$ cat src/rtl/pipe_skid_reg_if.sv
// pipe_skid_reg_if: valid/ready/data handshake bundle for one pipeline boundary.
//   valid  : producer offers data
//   ready  : consumer can accept data
//   data   : payload, DATA_W bits
// Modports:
//   master : producer side (drives valid/data, samples ready)
//   slave  : consumer side (samples valid/data, drives ready)
interface pipe_skid_reg_if #(
    parameter int DATA_W = 64
);
    logic              valid;
    logic              ready;
    logic [DATA_W-1:0] data;

    modport master (output valid, output data, input ready);
    modport slave  (input valid, input data, output ready);
endinterface

$ cat src/rtl/pipe_skid_reg.sv
// pipe_skid_reg: CPU pipeline boundary register with a 2-entry skid buffer.
// Upstream ready is a pure register output (no path from downstream ready),
// a synchronous flush replaces all held entries with a bubble, and a
// saturating counter tallies cycles where the output is stalled.
// Ports:
//   clk        : clock, rising edge
//   reset      : asynchronous, active-high reset
//   flush      : synchronous kill of all held entries
//   up         : upstream handshake (in_valid / in_data / in_ready)
//   dn         : downstream handshake (out_valid / out_data / out_ready)
//   occupancy  : number of held entries (0..2)
//   stall_cnt  : saturating count of out_valid & !out_ready cycles
module pipe_skid_reg #(
    parameter int                DATA_W     = 64,
    parameter logic [DATA_W-1:0] BUBBLE_VAL = {DATA_W{1'b0}},
    parameter int                CNT_W      = 16
) (
    input  logic                 clk,
    input  logic                 reset,
    input  logic                 flush,
    pipe_skid_reg_if.slave       up,
    pipe_skid_reg_if.master      dn,
    output logic [1:0]           occupancy,
    output logic [CNT_W-1:0]     stall_cnt
);

    // State encoding is {main_valid, skid_valid}.
    typedef enum logic [1:0] {
        EMPTY   = 2'b00,
        ILLEGAL = 2'b01,
        BUSY    = 2'b10,
        FULL    = 2'b11
    } state_t;

    state_t            state_p1;
    state_t            state_nx;
    logic [DATA_W-1:0] main_data_p1;
    logic [DATA_W-1:0] skid_data_p1;
    logic              main_vld_p1;
    logic              skid_vld_p1;
    logic              in_fire;
    logic              out_fire;
    logic              load_main;
    logic              main_from_skid;
    logic              load_skid;

    function automatic logic [CNT_W-1:0] sat_inc(input logic [CNT_W-1:0] v);
        return (&v) ? v : v + CNT_W'(1);
    endfunction

    assign main_vld_p1 = state_p1[1];
    assign skid_vld_p1 = state_p1[0];

    assign up.ready  = ~skid_vld_p1;
    assign dn.valid  = main_vld_p1;
    assign dn.data   = main_data_p1;
    assign occupancy = {1'b0, main_vld_p1} + {1'b0, skid_vld_p1};

    assign in_fire  = up.valid & up.ready;
    assign out_fire = dn.valid & dn.ready;

    always_comb begin
        state_nx       = state_p1;
        load_main      = 1'b0;
        main_from_skid = 1'b0;
        load_skid      = 1'b0;
        case (state_p1)
            EMPTY: begin
                if (in_fire) begin
                    load_main = 1'b1;
                    state_nx  = BUSY;
                end
            end
            BUSY: begin
                if (in_fire && out_fire) begin
                    load_main = 1'b1;
                end else if (in_fire) begin
                    load_skid = 1'b1;
                    state_nx  = FULL;
                end else if (out_fire) begin
                    // Main data is left as-is; out_valid alone marks it stale.
                    state_nx  = EMPTY;
                end
            end
            FULL: begin
                if (out_fire) begin
                    load_main      = 1'b1;
                    main_from_skid = 1'b1;
                    state_nx       = BUSY;
                end
            end
            default: begin
                // Unreachable skid-only state recovers to EMPTY.
                state_nx = EMPTY;
            end
        endcase
    end

    // ---- stage p0 -> p1: control and payload registers ----
    always_ff @(posedge clk or posedge reset) begin
        if (reset) begin
            state_p1 <= EMPTY;
        end else if (flush) begin
            state_p1 <= EMPTY;
        end else begin
            state_p1 <= state_nx;
        end
    end

    always_ff @(posedge clk or posedge reset) begin
        if (reset) begin
            main_data_p1 <= BUBBLE_VAL;
            skid_data_p1 <= BUBBLE_VAL;
        end else if (flush) begin
            main_data_p1 <= BUBBLE_VAL;
            skid_data_p1 <= BUBBLE_VAL;
        end else begin
            if (load_main) begin
                main_data_p1 <= main_from_skid ? skid_data_p1 : up.data;
            end
            if (load_skid) begin
                skid_data_p1 <= up.data;
            end
        end
    end

    // Stall counter survives flush; only reset clears it.
    always_ff @(posedge clk or posedge reset) begin
        if (reset) begin
            stall_cnt <= '0;
        end else if (dn.valid && !dn.ready) begin
            stall_cnt <= sat_inc(stall_cnt);
        end
    end

endmodule

$ cat src/flat_wrapper.sv
// flat-port wrapper written by rule: the top's interface ports become plain ports
module pipe_skid_reg_flat 
#(
    parameter int                DATA_W     = 64,
    parameter logic [DATA_W-1:0] BUBBLE_VAL = {DATA_W{1'b0}},
    parameter int                CNT_W      = 16
)
  (clk, reset, flush, occupancy, stall_cnt, up_valid, up_data, up_ready, dn_valid, dn_data, dn_ready);
  pipe_skid_reg_if #(.DATA_W(DATA_W)) up_i ();
  pipe_skid_reg_if #(.DATA_W(DATA_W)) dn_i ();
  input  logic clk;
  input  logic reset;
  input  logic flush;
  output logic [1:0] occupancy;
  output logic [CNT_W-1:0] stall_cnt;
  input wire logic [$bits(up_i.valid)-1:0] up_valid;
  input wire logic [$bits(up_i.data)-1:0] up_data;
  output wire logic [$bits(up_i.ready)-1:0] up_ready;
  output wire logic [$bits(dn_i.valid)-1:0] dn_valid;
  output wire logic [$bits(dn_i.data)-1:0] dn_data;
  input wire logic [$bits(dn_i.ready)-1:0] dn_ready;
  assign up_i.valid = up_valid;
  assign up_i.data = up_data;
  assign up_ready = up_i.ready;
  assign dn_valid = dn_i.valid;
  assign dn_data = dn_i.data;
  assign dn_i.ready = dn_ready;
  pipe_skid_reg #(.DATA_W(DATA_W), .BUBBLE_VAL(BUBBLE_VAL), .CNT_W(CNT_W)) u_core (.clk(clk), .reset(reset), .flush(flush), .up(up_i), .dn(dn_i), .occupancy(occupancy), .stall_cnt(stall_cnt));
endmodule
$ cat config.mk
export PLATFORM = asap7
export DESIGN_NAME = pipe_skid_reg_flat
export DESIGN_NICKNAME = d
export VERILOG_FILES = /design/src/rtl/pipe_skid_reg_if.sv /design/src/rtl/pipe_skid_reg.sv /design/src/flat_wrapper.sv
export SDC_FILE = /design/constraint.sdc
export NUM_CORES = 1
export LEC_CHECK = 0
export ABC_CLOCK_PERIOD_IN_PS = 470
export BUFFER_PORTS_ARGS = -buffer_cell BUFx4_ASAP7_75t_R
export CORE_UTILIZATION = 57
export CORNER = TC
export DETAILED_ROUTE_END_ITERATION = 7
export GPL_ROUTABILITY_DRIVEN = 0
export PLACE_DENSITY = 0.83
export SLEW_MARGIN = 40
export SYNTH_ARGS = -nofsm -noshare
export SYNTH_HDL_FRONTEND = slang
export SYNTH_SLANG_ARGS = --single-unit
$ cat constraint.sdc
# times in ps, capacitances in fF
create_clock -name clk -period 470 [get_ports clk]
set_input_delay 47 -clock clk [delete_from_list [all_inputs] [get_ports clk]]
set_output_delay 47 -clock clk [all_outputs]
set_load 1 [all_outputs]
==> results.cfg, run 1 <==
[run_status]
status = finished clean

[power]
clockPowerShare_pct = 40.2
combinationalPowerShare_pct = 23.8
power_density_mw_per_mm2 = 5960
switching_share_pct = 31.1
ir_drop_uv = 2530
total_power_w = 0.000863
p_seq_share_pct = 36.0
p_switching_w = 0.000268
p_int_w = 0.000595
p_leak_nw = 96.4

[clocking]
clk_pin_slew_ps = 17
cts_sinks = 146
cts_root_buffer = BUFx4
holdBufCountCts = 64
cts-buffers-inserted = 17
clkLatencyLatePin_ps = 84
ctsHtreeMaxLevel = 4
clock_path_buffers = 2
cts_tree = built
cts_resized = 0
postCtsSetupRepairBufs = 0

[sta]
fin_skew_ps = 5.45
slew_headroom_pct = 21.3
fin_setup_tns_ps = 0
fin_crit_sh_pct = 84.9
setup_viol = 0
worstMarginPinSlew_ps = 252
rsz0062_at_grt = false
fmax_mhz = 2510
whs_ps = 8.01
period_needed_ps = 399
maxSlewViolCount = 0
hold_viol_final = 0

[drt]
vias = 8300
vias_per_cell = 6.98
m2Wirelength_um = 811
drtIter0Drc = 195
wire_per_inst_um = 2.07
topRoutingLayerUsed = M5
dr.pass1.iters = 4
drcViolationCount = 0
dr_wl_m4_um = 320
m3_wirelength_mm = 1.23
wirelength_mm = 2.46
drtAntennaViolNets = 0

[setup_path]
rr_startpoint = u_core.state_p1[1]$_DFFE_PP0P_
slowest_delay_ps = 96
r2r_end = u_core.dn.data[12]$_DFFE_PP0P_
cp_data_arrival_time_ps = 352
end_kind = output port
critPathSlowestCell = DFFASRHQNx1
path_class = reg2out
timing.critical_path.fanout_max = 65
worstPathCellList = NOR2x2 > BUFx3 > BUFx4
crit_path_start_kind = flop
r2r_slack_ps = 96
reg2reg_depth = 5
crit_end = occupancy[1]
crit_required_ps = 423
cp-startpoint = u_core.state_p1[1]$_DFFE_PP0P_

[global_route]
grt_pass1_vias = 7809
grt_pass1_wl_mm = 3.94
gr-total-overflow = 0
grt_max_degree = 83
grt_use_total_pct = 11.6

[place]
io_buffers = 152
dp_hpwl_mm = 1.55

[yosys]
syn_avg_cell_area_um2 = 0.153
seq_area_frac_synth_pct = 48.8
synth_top_cell_by_area = DFFASRHQNx1
ys_types = 29
synth_flop_cell = DFFASRHQNx1
synthCells = 743
synth_top_area_share_pct = 48.8
async_flop_share_pct = 100
netlist_area_um2 = 113
ys_ff_latch = 146
ys_top_cells_by_area = DFFASRHQNx1, AOI211x1, AO22x1
yosysWarnings = 1

[worst_hold_path]
hp-class = in2reg

[floorplanning]
die-area_um2 = 259
rows = 51
start_util_pct = 58.7
die_h_um = 16.1
dieWidth_um = 16.1
ioPinCount = 153
design.core.area_um2 = 193

[cells_and_area]
final_nets = 1144
syn_to_final_growth_pct = 27.7
fillers = 916
layout-drive-gt1-share_pct = 31.8
mostFrequentLayoutCells = BUFx4, INVx1, DFFASRHQNx1, TIEHIx1, AOI21x1
antenna_cells = 0
mostFrequentLayoutCell = BUFx4

[flow_run]
cap_violations = 0
[metal layers]
| metal | vias to the layer above | GRT usage (%) |
|---|---|---|
| M6 | 0 | 0 |
| M3 | 671 | 23.7 |
| M2 | 4495 | 26.7 |
| M1 | 3030 | - |
| M7 | - | 0 |
| M5 | 0 | 3.64 |
| M4 | 104 | 3.09 |
[worst min path at each step]
stage	startpoint	to	slack, ps	cells past startpoint
2_1_floorplan	up_data[0]	u_core.skid_data_p1[0]$_DFFE_PP0P_	54	1
3_3_place_gp	u_core.stall_cnt[3]$_DFFE_PP0P_	u_core.stall_cnt[3]$_DFFE_PP0P_	64	1
3_5_place_dp	u_core.stall_cnt[3]$_DFFE_PP0P_	u_core.stall_cnt[3]$_DFFE_PP0P_	63	1
4_1_cts	up_valid	u_core.state_p1[1]$_DFFE_PP0P_	1	3
5_1_grt	up_data[2]	u_core.skid_data_p1[2]$_DFFE_PP0P_	5	3
6_report	up_data[2]	u_core.skid_data_p1[2]$_DFFE_PP0P_	8	3
[layout make-up]
type	count	area, um2	area share, %
tap	102	2.97	2.05
multi-input combinational	383	46.5	32.1
tie	146	6.39	4.41
timing repair buffer	230	21.8	15.0
sequential	146	55.3	38.2
clock buffer	24	4.58	3.16
clock inverter	7	0.539	0.373
inverter	151	6.66	4.60
[logic make-up (layout without fill, tap and decap cells)]
group | after synthesis | after routing | share of synthesized area [%]
and+or+nand+nor | 101 | 101 | 8.29
DFF | 146 | 146 | 48.8
buffers and inverters | 213 | 412 | 10.1
AOI/OAI and AO/OA | 274 | 274 | 31.5
other | 1 | 146 | 0.0386
xor gates and xnor gates | 8 | 8 | 1.22
[synthesized netlist by cell type, types with 7 or more instances]
cell           n
INVx1        150
DFFASRHQNx1  146
AOI21x1       68
AOI211x1      65
AND3x1        64
AO22x1        64
OA21x2        64
BUFx2         49
BUFx3         10
OR3x1         10
OR4x1          7
XNOR2x1        7
[per-stage QoR]
stage | worst slack (ps) | util (%) | cell area [um2] | std cells
CTS | 71.3 | 74.6 | 144 | 1185
global placement | 137 | 69.6 | 135 | 1090
floorplan | 27.6 | - | 120 | 888
global route | 59.2 | 74.9 | 145 | 1189
detailed placement | 133 | 69.6 | 135 | 1090
finish | 70.9 | 74.9 | 145 | 1189
[power by group through the flow]
stage | clock, W | combinational (W) | sequential, W
CTS | 0.000348 | 0.000206 | 0.000311
finish | 0.000347 | 0.000206 | 0.000311
floorplan | 0 | 0.000122 | 0.000312
global route | 0.000359 | 0.000216 | 0.000313
detailed placement | 0 | 0.000196 | 0.000316
global placement | 0 | 0.000194 | 0.000315
[critical path, delay by kind of cell (launching register included)]
kind	cells	cell delay, ps
DFF	1	96
buffers and inverters	2	142
and+or+nand+nor	1	25
[state kept, by name, indices dropped and copies added, names as in the netlist]
signal / flops
u_core.skid_data_p1: 64
u_core.stall_cnt: 16
u_core.state_p1: 2
u_core.dn.data: 64
(Power assumes the default switching activity.)
==> run 2: changes to the inputs <==
- ABC_CLOCK_PERIOD_IN_PS: 470 -> 400
- clock period: 470 -> 400 ps (I/O delays scaled with it)
==> run 2 against run 1 <==
  * Global-route usage is 0.24 points lower
  * Core utilization rose by 1.6 points
  * Register-to-register slack got worse by 19 ps
  * Total power up 19%
  * Die area is the same
  * Cell area up 2.1%
  * Non-clock buffer count up 34
  * Clock power grew 20%
  * Sequential power grew 17%
  * Via count rose by 3.1%
  * Wire length decreased by 1.0%
==> results.cfg, run 2 (same netlist as run 1, synthesis figures left out) <==
[run_status]
status = finished clean

[sta]
fmax_mhz = 2610
fin_crit_sh_pct = 95.7
whs_ps = 2.74
hold_viol_final = 0
setup_viol = 0
maxSlewViolCount = 0
slew_headroom_pct = 44.7
worstMarginPinSlew_ps = 177
fin_skew_ps = 5.94
period_needed_ps = 383

[cells_and_area]
mostFrequentLayoutCell = BUFx4
antenna_cells = 0
finish.instance_area_um2 = 148
layout-drive-gt1-share_pct = 34.0
fin_cells = 1224
final_nets = 1178
syn_to_final_growth_pct = 30.4
mostFrequentLayoutCells = BUFx4, INVx1, DFFASRHQNx1, TIEHIx1, BUFx2

[drt]
drtAntennaViolNets = 0
wirelength_mm = 2.44
vias_per_cell = 6.99
wire_per_inst_um = 1.99
vias = 8559
dr.pass1.iters = 3
drcViolationCount = 0
drtIter0Drc = 169

[global_route]
grt_max_degree = 79
grt_pass1_wl_mm = 3.90
grt_use_total_pct = 11.4
gr-total-overflow = 0
grt_pass1_vias = 7691

[floorplanning]
rows = 51
design.core.area_um2 = 193
start_util_pct = 58.7
dieWidth_um = 16.1
ioPinCount = 153
die-area_um2 = 259
die_h_um = 16.1

[setup_path]
end_kind = output port
path_class = reg2out
r2r_slack_ps = 77
rr_startpoint = u_core.state_p1[1]$_DFFE_PP0P_
timing.critical_path.fanout_max = 65
cp_data_arrival_time_ps = 343
crit_required_ps = 360
crit_path_start_kind = flop
r2r_end = u_core.dn.data[42]$_DFFE_PP0P_
reg2reg_depth = 5

[place]
io_buffers = 152
postPlaceCellArea_um2 = 135
dpl.cell_count = 1095
dp_hpwl_mm = 1.53

[power]
power_density_mw_per_mm2 = 6950
p_leak_nw = 99.8
combinationalPowerShare_pct = 24.2
clockPowerShare_pct = 40.5
p_int_w = 0.000704
p_switching_w = 0.000324
ir_drop_uv = 3320
p_seq_share_pct = 35.4
switching_share_pct = 31.5
total_power_w = 0.00103

[clocking]
cts_sinks = 146
ctsHtreeMaxLevel = 4
cts_root_buffer = BUFx4
cts_tree = built
clk_pin_slew_ps = 17
cts-buffers-inserted = 17
cts_resized = 0
clock_path_buffers = 2
clkLatencyLatePin_ps = 85

[flow_run]
cap_violations = 0

[worst_hold_path]
hold_start = up_data[25]
hp-class = in2reg
min_path_cells = 3
whs_endpoint = u_core.skid_data_p1[25]$_DFFE_PP0P_
-- run 2: worst max-delay path, stage by stage, from the launching register on --
cell         delay [ps]
DFFASRHQNx1          92
NOR2x2               24
BUFx3                79
BUFx4                57
-- run 2: power by group through the flow --
stage               clock network (W)  logic, W  registers, W
floorplan                           0  0.000144      0.000366
finish                       0.000416  0.000249      0.000364
CTS                          0.000418  0.000242      0.000364
global route                 0.000430  0.000261      0.000366
global placement                    0  0.000228      0.000370
detailed placement                  0  0.000229      0.000370
-- run 2: how the worst max path moves through the flow --
stage	to	depth (start not counted)	from	slack [ps]
floorplan	u_core.stall_cnt[14]$_DFFE_PP0P_	5	u_core.stall_cnt[1]$_DFFE_PP0P_	142
global placement	u_core.skid_data_p1[22]$_DFFE_PP0P_	5	u_core.state_p1[1]$_DFFE_PP0P_	101
detailed placement	u_core.skid_data_p1[63]$_DFFE_PP0P_	5	u_core.state_p1[1]$_DFFE_PP0P_	92
CTS	occupancy[1]	3	u_core.state_p1[1]$_DFFE_PP0P_	15
global route	occupancy[1]	3	u_core.state_p1[1]$_DFFE_PP0P_	-2
finish	occupancy[1]	3	u_core.state_p1[1]$_DFFE_PP0P_	17
-- run 2: cell type report --
| type | instances | area (um2) |
|---|---|---|
| sequential | 146 | 55.3 |
| clock inverter | 9 | 0.802 |
| tap | 102 | 2.97 |
| multi-input combinational | 383 | 46.5 |
| tie | 146 | 6.39 |
| timing repair buffer | 264 | 24.7 |
| clock buffer | 23 | 4.46 |
| inverter | 151 | 6.66 |
| fill | 924 | 45.4 |
-- run 2: per-stage QoR --
| step | setup TNS [ps] | util [%] | worst slack (ps) |
|---|---|---|---|
| 6_report | 0 | 76.5 | 17.0 |
| 5_1_grt | -1.81 | 76.5 | -1.81 |
| 4_1_cts | 0 | 75.1 | 14.7 |
| 3_5_place_dp | 0 | 69.9 | 92.2 |
| 3_3_place_gp | 0 | 69.9 | 101 |
| 2_1_floorplan | 0 | - | 142 |
-- run 2: repair_timing --
item / 4_1_cts / 5_1_grt
hold endpoints to repair: 130 / 41
hold buffers: 68 / 27
setup buffers: 0 / 0
-- run 2: metal layers --
layer / wire, um / track usage, % / up-vias
M1: - / - / 3097
M2: 821 / 27.6 / 4685
M3: 1210 / 22.2 / 682
M4: 324 / 3.30 / 95
M5: 83 / 3.22 / 0
M6: 0 / 0 / 0
M7: 0 / 0 / -
==> run 3: changes to the inputs <==
- PLACE_DENSITY: 0.83 -> 0.81
==> run 3 against run 2 <==
  * Clock power is 4% lower
  * Clock skew decreased by 0.91 ps
  * Combinational power increased by 2%
  * Maximum frequency up 0.15%
  * Count of clock-buffer cells in the layout decreased by 1
==> results.cfg, run 3 (same netlist as run 1, synthesis figures left out) <==
[power]
ir_drop_uv = 2820
power_density_mw_per_mm2 = 6800
p_leak_nw = 101

[setup_path]
cp_data_arrival_time_ps = 342
crit_path_start_kind = flop
critPathSlowestCell = DFFASRHQNx1
path_buf_inv = 2
worstPathCellList = NOR2x2 > BUFx4 > BUFx4
slowest_delay_ps = 93
cp_top_family = buffers and inverters
path_class = reg2out
timing.critical_path.fanout_max = 65
crit_top_cell = BUFx4
end_kind = output port
crit_required_ps = 360

[clocking]
cts-buffers-inserted = 17
ctsHtreeMaxLevel = 4
cts_root_buffer = BUFx4
clkLatencyLatePin_ps = 84
clk_pin_slew_ps = 16
clock_path_buffers = 2
cts_tree = built
cts_sinks = 146
postCtsSetupRepairBufs = 0

[run_status]
status = finished clean

[sta]
period_needed_ps = 382
fin_skew_ps = 5.03
worstMarginPinSlew_ps = 177
setup_viol = 0
fmax_mhz = 2620
fin_ws_ps = 17.6
whs_ps = 3.45
slew_headroom_pct = 44.8
fin_crit_sh_pct = 95.6
maxSlewViolCount = 0
hold_viol_final = 0

[drt]
wire_per_inst_um = 2.08
drtIter0Drc = 181
dr_wl_m4_um = 347
drcViolationCount = 0
m2Wirelength_um = 842
vias_per_cell = 7.02
dr.pass1.iters = 3
vias = 8783
m3_wirelength_mm = 1.30
wirelength_mm = 2.60
drtAntennaViolNets = 0

[cells_and_area]
mostFrequentLayoutCell = BUFx4
final_nets = 1206
antenna_cells = 0
syn_to_final_growth_pct = 32.0
layout-drive-gt1-share_pct = 35.6
mostFrequentLayoutCells = BUFx4, INVx1, DFFASRHQNx1, TIEHIx1, BUFx2

[place]
dp_hpwl_mm = 1.53
dp_slack_ps = 81.4
io_buffers = 152

[global_route]
grt_use_total_pct = 11.9
top_usage_layer = M2
grt_max_degree = 79
gr-total-overflow = 0
m4_usage_pct = 3.69
grt_pass1_wl_mm = 4.04
grt_pass1_vias = 7979
grtUsagem2_pct = 27.5
use_m3_pct = 23.4

[flow_run]
cap_violations = 0

[floorplanning]
die_h_um = 16.1
dieWidth_um = 16.1
rows = 51
die-area_um2 = 259
start_util_pct = 58.7
design.core.area_um2 = 193
ioPinCount = 153

[worst_hold_path]
hp-class = in2async
[run 3: stage by stage]
stage | cells | utilization [%] | power, W | TNS [ps] | area (um2)
2_1_floorplan | 888 | - | 0.000509 | 0 | 120
3_3_place_gp | 1093 | 69.8 | 0.000599 | 0 | 135
3_5_place_dp | 1093 | 69.8 | 0.000601 | 0 | 135
4_1_cts | 1210 | 75.6 | 0.00101 | 0 | 146
5_1_grt | 1252 | 77.4 | 0.00105 | -0.534 | 150
6_report | 1252 | 77.4 | 0.00102 | 0 | 150
[run 3: final cells by class]
type	instances	area, um2
fill	884	43.6
sequential	146	55.3
timing repair buffer	292	26.8
clock inverter	10	0.904
tap	102	2.97
clock buffer	22	4.10
inverter	151	6.66
tie	146	6.39
multi-input combinational	383	46.5
[run 3: worst min-delay path: stages]
cell,delay [ps]
BUFx2,15
BUFx2,17
BUFx4,25
INVx4,20
[run 3: worst paths after layout]
kind	from	endpoint	slack, ps	cells past startpoint
setup / recovery	u_core.state_p1[1]$_DFFE_PP0P_	occupancy[1]	18	3
hold / removal	reset	u_core.dn.data[51]$_DFFE_PP0P_	3	4
setup reg to reg	u_core.state_p1[1]$_DFFE_PP0P_	u_core.dn.data[55]$_DFFE_PP0P_	66	5
hold reg to reg	u_core.stall_cnt[3]$_DFFE_PP0P_	u_core.stall_cnt[3]$_DFFE_PP0P_	64	1
max in group asynchronous	reset	u_core.stall_cnt[11]$_DFFE_PP0P_	254	7
min in group clk	up_data[41]	u_core.skid_data_p1[41]$_DFFE_PP0P_	4	3
[run 3: report_power, final]
part / total (W) / switching, W / internal [W]
combinational: 0.000254 / 0.000119 / 0.000135
clock: 0.000399 / 0.000178 / 0.000221
sequential: 0.000365 / 0.0000313 / 0.000333
[run 3: what timing repair did]
| action | 4_1_cts | 5_1_grt |
|---|---|---|
| endpoints found under the hold margin | 135 | 55 |
| endpoints found under the setup margin | 0 | 1 |
| resized for setup | 0 | 1 |
| hold buffers | 85 | 40 |
[run 3: layer usage]
layer,up-vias,share of wire (%)
M1,3152,-
M2,4761,32
M3,760,50
M4,110,13
M5,0,4.3
M6,0,0
M7,-,0
